File: src/rtl/clk_div_pkg.sv
// Shared definitions for the fixed-ratio clock dividers and their phase monitor.
package clk_div_pkg;

    typedef enum logic [1:0] {
        ST_IDLE = 2'd0,
        ST_ACQ  = 2'd1,
        ST_MEAS = 2'd2
    } mon_state_e;

    localparam int DIV6_HIGH = 6;
    localparam int DIV6_LOW  = 6;

    function automatic logic [31:0] sat_inc(input logic [31:0] value, input logic [31:0] limit);
        return (value >= limit) ? limit : value + 32'd1;
    endfunction

endpackage

File: src/rtl/clk_phase_runlen.sv
// Two-flop sampler of the divided clock with edge detect and a saturating
// run-length counter of how long the older sample has held its level.
module clk_phase_runlen
    import clk_div_pkg::*;
#(
    parameter int CNT_W = 8
) (
    input  logic             clk,
    input  logic             rst,
    input  logic             i_clr,
    input  logic             i_div,
    output logic             o_edge,
    output logic             o_level,
    output logic [CNT_W-1:0] o_run
);
    localparam logic [31:0] RUN_MAX = 32'((64'd1 << CNT_W) - 64'd1);

    logic             r_s_q;
    logic             r_s_qq;
    logic [CNT_W-1:0] r_run;
    logic             w_edge;

    assign w_edge = (r_s_q != r_s_qq);

    always_ff @(posedge clk or negedge rst) begin
        if (!rst) begin
            r_s_q  <= 1'b0;
            r_s_qq <= 1'b0;
            r_run  <= '0;
        end else begin
            r_s_q  <= i_div;
            r_s_qq <= r_s_q;
            if (i_clr) begin
                r_run <= '0;
            end else if (w_edge) begin
                r_run <= CNT_W'(1);
            end else begin
                r_run <= CNT_W'(sat_inc(32'(r_run), RUN_MAX));
            end
        end
    end

    assign o_edge  = w_edge;
    assign o_level = r_s_qq;
    assign o_run   = r_run;

endmodule

File: src/rtl/clk_div_monitor.sv
// Checks every high/low phase of a same-domain divided clock against its
// expected length; reports lock, error pulse/sticky and last measured phases.
module clk_div_monitor
    import clk_div_pkg::*;
#(
    parameter int HIGH_CYC    = DIV6_HIGH,
    parameter int LOW_CYC     = DIV6_LOW,
    parameter int TOL         = 0,
    parameter int LOCK_PHASES = 8,
    parameter int CNT_W       = 8
) (
    input  logic             clk,
    input  logic             rst,
    input  logic             en,
    input  logic             div_in,
    input  logic             clr_err,
    output logic             locked,
    output logic             err_pulse,
    output logic             err_sticky,
    output logic [CNT_W-1:0] high_meas,
    output logic [CNT_W-1:0] low_meas
);
    localparam int GOOD_W = $clog2(LOCK_PHASES + 1);

    mon_state_e        r_state;
    mon_state_e        w_state_next;
    logic              w_edge;
    logic              w_level;
    logic              w_run_clr;
    logic [CNT_W-1:0]  w_run;
    int                w_run_i;
    int                w_exp;
    logic              w_in_tol;
    logic              w_check;
    logic              w_timeout;
    logic              w_err;
    logic [GOOD_W-1:0] w_good_inc;

    logic              r_to_fired;
    logic [GOOD_W-1:0] r_good;
    logic              r_locked;
    logic              r_err_pulse;
    logic              r_err_sticky;
    logic [CNT_W-1:0]  r_high_meas;
    logic [CNT_W-1:0]  r_low_meas;

    // Run length is meaningless outside acquisition/measurement, so hold it at 0.
    assign w_run_clr = !en || (r_state == ST_IDLE);

    clk_phase_runlen #(
        .CNT_W (CNT_W)
    ) u_runlen (
        .clk     (clk),
        .rst     (rst),
        .i_clr   (w_run_clr),
        .i_div   (div_in),
        .o_edge  (w_edge),
        .o_level (w_level),
        .o_run   (w_run)
    );

    always_ff @(posedge clk or negedge rst) begin
        if (!rst) begin
            r_state <= ST_IDLE;
        end else begin
            r_state <= w_state_next;
        end
    end

    always_comb begin
        w_state_next = r_state;
        if (!en) begin
            w_state_next = ST_IDLE;
        end else begin
            case (r_state)
                ST_IDLE: w_state_next = ST_ACQ;
                ST_ACQ:  if (w_edge) w_state_next = ST_MEAS;
                ST_MEAS: w_state_next = ST_MEAS;
                default: w_state_next = ST_IDLE;
            endcase
        end
    end

    always_comb begin
        w_run_i    = int'(w_run);
        w_exp      = w_level ? HIGH_CYC : LOW_CYC;
        w_in_tol   = (w_run_i >= w_exp - TOL) && (w_run_i <= w_exp + TOL);
        w_check    = en && (r_state == ST_MEAS) && w_edge;
        // Level has outlived its longest legal length; report it once per run.
        w_timeout  = en && (r_state == ST_MEAS) && !w_edge && !r_to_fired
                     && (w_run_i == w_exp + TOL + 1);
        w_err      = (w_check && !w_in_tol) || w_timeout;
        w_good_inc = GOOD_W'(sat_inc(32'(r_good), 32'(LOCK_PHASES)));
    end

    always_ff @(posedge clk or negedge rst) begin
        if (!rst) begin
            r_to_fired   <= 1'b0;
            r_good       <= '0;
            r_locked     <= 1'b0;
            r_err_pulse  <= 1'b0;
            r_err_sticky <= 1'b0;
            r_high_meas  <= '0;
            r_low_meas   <= '0;
        end else begin
            r_err_pulse <= w_err;

            if (!en || (r_state != ST_MEAS) || w_edge) begin
                r_to_fired <= 1'b0;
            end else if (w_timeout) begin
                r_to_fired <= 1'b1;
            end

            if (w_err) begin
                r_err_sticky <= 1'b1;
            end else if (clr_err) begin
                r_err_sticky <= 1'b0;
            end

            if (w_check) begin
                if (w_level) begin
                    r_high_meas <= w_run;
                end else begin
                    r_low_meas <= w_run;
                end
            end

            if (!en || (r_state == ST_IDLE) || w_err) begin
                r_good   <= '0;
                r_locked <= 1'b0;
            end else if (w_check) begin
                r_good <= w_good_inc;
                if (w_good_inc == GOOD_W'(LOCK_PHASES)) begin
                    r_locked <= 1'b1;
                end
            end
        end
    end

    assign locked     = r_locked;
    assign err_pulse  = r_err_pulse;
    assign err_sticky = r_err_sticky;
    assign high_meas  = r_high_meas;
    assign low_meas   = r_low_meas;

endmodule

File: config.mk
export PLATFORM = asap7
export DESIGN_NAME = clk_div_monitor
export DESIGN_NICKNAME = d
export VERILOG_FILES = /design/src/rtl/clk_div_pkg.sv /design/src/rtl/clk_phase_runlen.sv /design/src/rtl/clk_div_monitor.sv
export SDC_FILE = /design/constraint.sdc
export NUM_CORES = 1
export LEC_CHECK = 0
export BUFFER_PORTS_ARGS = -buffer_cell BUFx2_ASAP7_75t_R
export CELL_PAD_IN_SITES_DETAIL_PLACEMENT = 1
export CELL_PAD_IN_SITES_GLOBAL_PLACEMENT = 2
export CORE_MARGIN = 0.75
export CORE_UTILIZATION = 39
export CORNER = TC
export CTS_CLUSTER_SIZE = 16
export DETAILED_ROUTE_END_ITERATION = 12
export PLACE_DENSITY = 0.87
export SYNTH_ARGS = -nofsm -noshare
export SYNTH_HDL_FRONTEND = slang
export SYNTH_HIERARCHICAL = 1
export SYNTH_MINIMUM_KEEP_SIZE = 0
export SYNTH_SLANG_ARGS = --single-unit
File: constraint.sdc
# times in ps, capacitances in fF
create_clock -name clk -period 370 [get_ports clk]
set_input_delay 74 -clock clk [delete_from_list [all_inputs] [get_ports clk]]
set_output_delay 74 -clock clk [all_outputs]
set_load 3 [all_outputs]
==> flow_summary.ini, run 1 <==
[worst_setup_path]
critPathArrivalTime_ps = 347
cp_slowest_cell = OR4x1
setup.worst_path.start_class = flip-flop
required_ps = 404
critPathBufInv = 0
path_cells = XOR2x2 > NAND2x1 > OR4x1 > NAND2x1 > OA21x2
cp_slowest_stage_delay_ps = 93
crit_type = flip-flop to flip-flop
cpMostUsedCell = NAND2x1
rrSetupSlack_ps = 57
cp-end-kind = flip-flop
cp_top_family = simple AND/OR/NAND/NOR gates
cp_max_fo = 16

[yosys]
synth_comb_area_leader = simple AND/OR/NAND/NOR gates
synth_area_leaders = DFFASRHQNx1, OA21x2, INVx1, NAND2x1, OR4x1
synth-xor-area-share_pct = 2.42
netlist_area_um2 = 27.1
yosys_warnings = 33
ys_types = 30
ys_seq_area_share_pct = 50.4
synth.avg_cell_area_um2 = 0.142
syn_inst = 191
ys.flop_type = DFFASRHQNx1
synth-compound-area-share_pct = 15.7
yosysTopAreaCell = DFFASRHQNx1
yosysTopAreaCellShare_pct = 50.4
yosys.area_share.adder_pct = 0
ys_seq_elements = 36
async_flop_share_pct = 100
synthSimpleGateAreaFrac_pct = 20.8

[timing]
setup_violations = 0
skew_ps = 4.28
slew_headroom_pct = 51.7
fin_tns_setup_ps = 0
drv_slew = 0
min_period_over_period_pct = 84.6
max_clock_freq_mhz = 3190
rsz0062_at_grt = no
worst_pin_slew_ps = 155
min_period_ps = 313
hold_viol = 0

[final_layout]
fin_util_pct = 47.2
fill_cells = 483
antenna_cells = 0
synthToLayoutAreaGrowth_pct = 17.6
fin_area_um2 = 31.8
mostFrequentLayoutCell = INVx1
layout_common_cells = INVx1, DFFASRHQNx1, TIEHIx1
drive_above_1_share_pct = 31.5
final_nets = 252

[drt]
highest_layer = M5
ant_nets = 0
wirelength_um = 429
first_pass_iters = 3
routed-wl-m3_um = 212
wl_m4_um = 21
vias = 1664
wire_per_inst_um = 1.39
viasPerCell = 5.40
drt-m2-wl_um = 177
drc_errors = 0
drt-initial-drc-count = 22

[status]
outcome = completed

[clock_tree]
post-cts-setup-buffers = 0
path_clk_slew_ps = 31
clkSinkCount = 36
cts_buffers = 5
root_buffer = BUFx2
cts_buffer_depth = 2
holdBufCountCts = 0
cts_tree = done
cts-htree-levels = 2
cts_resized = 0
clk_latency_ps = 51

[global_route]
grt_max_degree = 37
grt_use_total_pct = 6.07
first_global_vias = 1710
grt_pass1_wl_um = 762
overflow = 0

[pwr]
p_seq_share_pct = 45.3
switching_share_pct = 34.5
clock_power_share_pct = 21.2
p_comb_share_pct = 33.5
power_mw = 0.301
power_switching_mw = 0.104
peakVddDrop_uv = 1740
power.density_nw_per_um2 = 9460
p_leak_nw = 21.5
intPower_mw = 0.197

[placed_design]
place_area_um2 = 31.1
place.port_buffers = 23
place_congestion = 0.551
dp_hpwl_um = 324

[floorplan]
initial_core_util_pct = 40.2
fp.dieH_um = 9.83
die_area_um2 = 96.6
rows = 30
die-width_um = 9.83
core_um2 = 67.4
io_pins = 24

[worst_hold_path]
min_path_type = input port to flip-flop

[run]
drv_cap = 0
## kinds of logic after synthesis
family / Yosys count
XOR/XNOR: 4
other: 2
flip-flops: 36
AND/OR/NAND/NOR: 59
buffers and inverters: 52
AO/OA/AOI/OAI: 38
## worst reg2reg max path, stage delays in order, from the launching register on
cell and delay, ps:
DFFASRHQNx1 69, XOR2x2 49, NAND2x1 27, OR4x1 93
NAND2x1 32, OA21x2 25
## per-layer routing
metal	track usage, %	up-vias
M4	2.04	18
M6	0	0
M1	-	680
M7	0	-
M2	13.3	924
M3	11.8	42
M5	2.65	0
## state kept, by name (all words and copies together) (netlist names), 2 cells and up
| signal | cells |
|---|---|
| high_meas | 8 |
| low_meas | 8 |
| r_good | 4 |
| r_state | 2 |
| u_runlen/o_run | 8 |
## through the flow
stage / setup slack, ps / hold slack, ps / std cells
6_report: 56.8 / 18.4 / 308
5_1_grt: 44.6 / 12.1 / 308
4_1_cts: 58.5 / 16.5 / 308
3_5_place_dp: 64.5 / 55.8 / 300
3_3_place_gp: 69.6 / 55.1 / 300
2_1_floorplan: 98.1 / 52.8 / 225
## Yosys cell counts (3+ instances only)
| library cell | n |
|---|---|
| INVx1 | 43 |
| DFFASRHQNx1 | 36 |
| OA21x2 | 24 |
| NAND2x1 | 19 |
| OR4x1 | 6 |
| AND2x2 | 5 |
| AND3x1 | 5 |
| AND3x2 | 5 |
| OAI21x1 | 5 |
| NOR2x1 | 4 |
| OR2x2 | 4 |
| AO21x1 | 3 |
| BUFx3 | 3 |
| BUFx6f | 3 |
| OR3x1 | 3 |
## final timing paths
| path | from | to | cells past startpoint |
|---|---|---|---|
| worst max-delay path | u_runlen/o_level | low_meas[7] | 5 |
| worst min register to register | u_runlen/r_s_q | u_runlen/o_level | 1 |
| max in group asynchronous | rst | err_pulse | 1 |
| worst min-delay path | div_in | u_runlen/r_s_q | 1 |
| worst max register to register | u_runlen/o_level | low_meas[7] | 5 |
| min in group asynchronous | rst | u_runlen/o_run[7] | 1 |
## power groups by stage
stage	logic (mW)	registers, mW	clock network (mW)
global route	0.107	0.138	0.0696
CTS	0.102	0.137	0.0654
floorplan	0.0748	0.136	0
global placement	0.100	0.140	0
detailed placement	0.101	0.140	0
finish	0.101	0.136	0.0638
## cell type report
cell class	count	area, um2	share of cell area [%]
flip-flops and latches	36	13.6	42.9
multi-input cells	101	10.5	33.1
inverters	44	1.94	6.10
well taps	60	1.75	5.50
repair buffers	23	1.68	5.27
tie cells	36	1.57	4.95
clock buffers	8	0.685	2.15
Power figures use the tool's default switching activity.
==> run 2, diff against run 1 <==
--- a/config.mk
+++ b/config.mk
@@ -9,11 +9,11 @@
 export CELL_PAD_IN_SITES_DETAIL_PLACEMENT = 1
 export CELL_PAD_IN_SITES_GLOBAL_PLACEMENT = 2
 export CORE_MARGIN = 0.75
-export CORE_UTILIZATION = 39
+export CORE_UTILIZATION = 35
 export CORNER = TC
 export CTS_CLUSTER_SIZE = 16
 export DETAILED_ROUTE_END_ITERATION = 12
-export PLACE_DENSITY = 0.87
+export PLACE_DENSITY = 0.83
 export SYNTH_ARGS = -nofsm -noshare
 export SYNTH_HDL_FRONTEND = slang
 export SYNTH_HIERARCHICAL = 1
==> constraint.sdc (replaced) <==
# times in ps, capacitances in fF
create_clock -name clk -period 250 [get_ports clk]
set_input_delay 50 -clock clk [delete_from_list [all_inputs] [get_ports clk]]
set_output_delay 50 -clock clk [all_outputs]
set_load 3 [all_outputs]
==> flow_summary.ini, run 2 (synthesized netlist as in run 1, its figures left out) <==
[status]
outcome = finished, violations left
violations = setup timing

[pwr]
p_seq_share_pct = 43.9
power_switching_mw = 0.159
power.density_nw_per_um2 = 13000
clock_power_share_pct = 20.8
p_leak_nw = 28.3
switching_share_pct = 34.5
p_comb_share_pct = 35.4
peakVddDrop_uv = 3060
intPower_mw = 0.301

[drt]
drt-initial-drc-count = 16
wirelength_um = 468
drc_errors = 0
ant_nets = 0
viasPerCell = 5.42
vias = 1880
first_pass_iters = 4
wire_per_inst_um = 1.35

[timing]
drv_slew = 0
max_clock_freq_mhz = 3950
min_period_over_period_pct = 101
hold_viol = 0
final.setup.worst_slack_ps = -3.18
min_period_ps = 253
slew_headroom_pct = 50.4
worst_pin_slew_ps = 159
rsz0062_at_grt = yes
skew_ps = 4.44
setup_violations = 12

[clock_tree]
clkSinkCount = 36
cts-htree-levels = 2
clk_latency_ps = 52
path_clk_slew_ps = 32
cts_buffer_depth = 2
cts_resized = 0
root_buffer = BUFx2
cts_tree = done
cts_buffers = 5

[final_layout]
antenna_cells = 0
drive_above_1_share_pct = 42.4
final_nets = 287
layout_common_cells = INVx1, DFFASRHQNx1, TIEHIx1
fin_area_um2 = 35.3
fin_util_pct = 46.7
mostFrequentLayoutCell = INVx1
synthToLayoutAreaGrowth_pct = 30.5

[worst_setup_path]
r2r_cells = 6
cp-end-kind = flip-flop
crit_type = flip-flop to flip-flop
cp_max_fo = 14
worstSetupEndpoint = high_meas[3]
r2r-end = high_meas[3]
required_ps = 286
cp-startpoint = u_runlen/r_s_q
reg2reg_from = u_runlen/r_s_q
rrSetupSlack_ps = -3
critPathArrivalTime_ps = 289
setup.worst_path.start_class = flip-flop

[placed_design]
place_congestion = 0.532
dp_hpwl_um = 345
place.port_buffers = 23
place_area_um2 = 33.4

[worst_hold_path]
min_path_cells = 2
min_path_type = input port to flip-flop

[run]
drv_cap = 0

[floorplan]
core_um2 = 75.6
io_pins = 24
rows = 32
fp.dieH_um = 10.3
die-width_um = 10.3
die_area_um2 = 106
initial_core_util_pct = 35.8

[global_route]
first_global_vias = 1844
overflow = 0
grt_use_total_pct = 5.62
grt_max_degree = 37
grt_pass1_wl_um = 787
-- run 2: cell count changes in the layout (fill, tap and decap cells not counted), sizes merged --
cell and change:
BUF +35
-- run 2: repair_timing --
item	4_1_cts	5_1_grt
pin swaps	1	1
hold buffers	1	1
setup buffers	3	9
endpoints found under the hold margin	1	1
setup endpoints to repair	15	23
-- run 2: through the flow --
stage                     hold WS [ps]  setup slack, ps  setup TNS, ps  instances  power, mW
after global routing              5.46            -10.4           -152        347      0.478
after floorplan                   28.8            -9.74          -30.7        225      0.316
after detailed placement          55.6             3.24              0        325      0.367
after CTS                        0.327            -3.39          -30.5        337      0.460
final                             9.94            -3.18          -24.0        347      0.460
after global placement            55.7             4.59              0        325      0.365
-- run 2: worst min path at each step --
stage	startpoint	end	slack, ps
final	div_in	u_runlen/r_s_q	10
after global routing	div_in	u_runlen/r_s_q	5
after CTS	clr_err	err_sticky	0.3
after detailed placement	div_in	u_runlen/r_s_q	56
after global placement	div_in	u_runlen/r_s_q	56
after floorplan	rst	err_pulse	29
-- run 2: power by group through the flow --
stage	Combinational (mW)	Sequential, mW	Clock (mW)
final	0.163	0.202	0.0955
after global routing	0.171	0.205	0.102
after CTS	0.160	0.203	0.0971
after detailed placement	0.159	0.207	0
after global placement	0.158	0.207	0
after floorplan	0.113	0.203	0
-- run 2: final cells by class --
cell class | instances | area, um2
repair buffers | 58 | 4.83
multi-input cells | 101 | 10.7
inverters | 44 | 2.00
tie cells | 36 | 1.57
flip-flops and latches | 36 | 13.6
clock buffers | 8 | 0.685
well taps | 64 | 1.87
fillers | 526 | 40.3
-- run 2: critical path, stage by stage, from the launching register on --
cell and delay, ps:
DFFASRHQNx1 68, XOR2x2 47, NAND2x2 14, OR4x1 42, BUFx6f 26, NAND2x1 14
OA21x2 23
-- run 2: layer usage --
layer	routed length [um]	global-route usage [%]	share of wire (%)
M7	0	0	0
M4	22	1.39	4.7
M3	228	11.5	49
M2	201	12.2	43
M5	15	2.34	3.2
M6	0	0	0
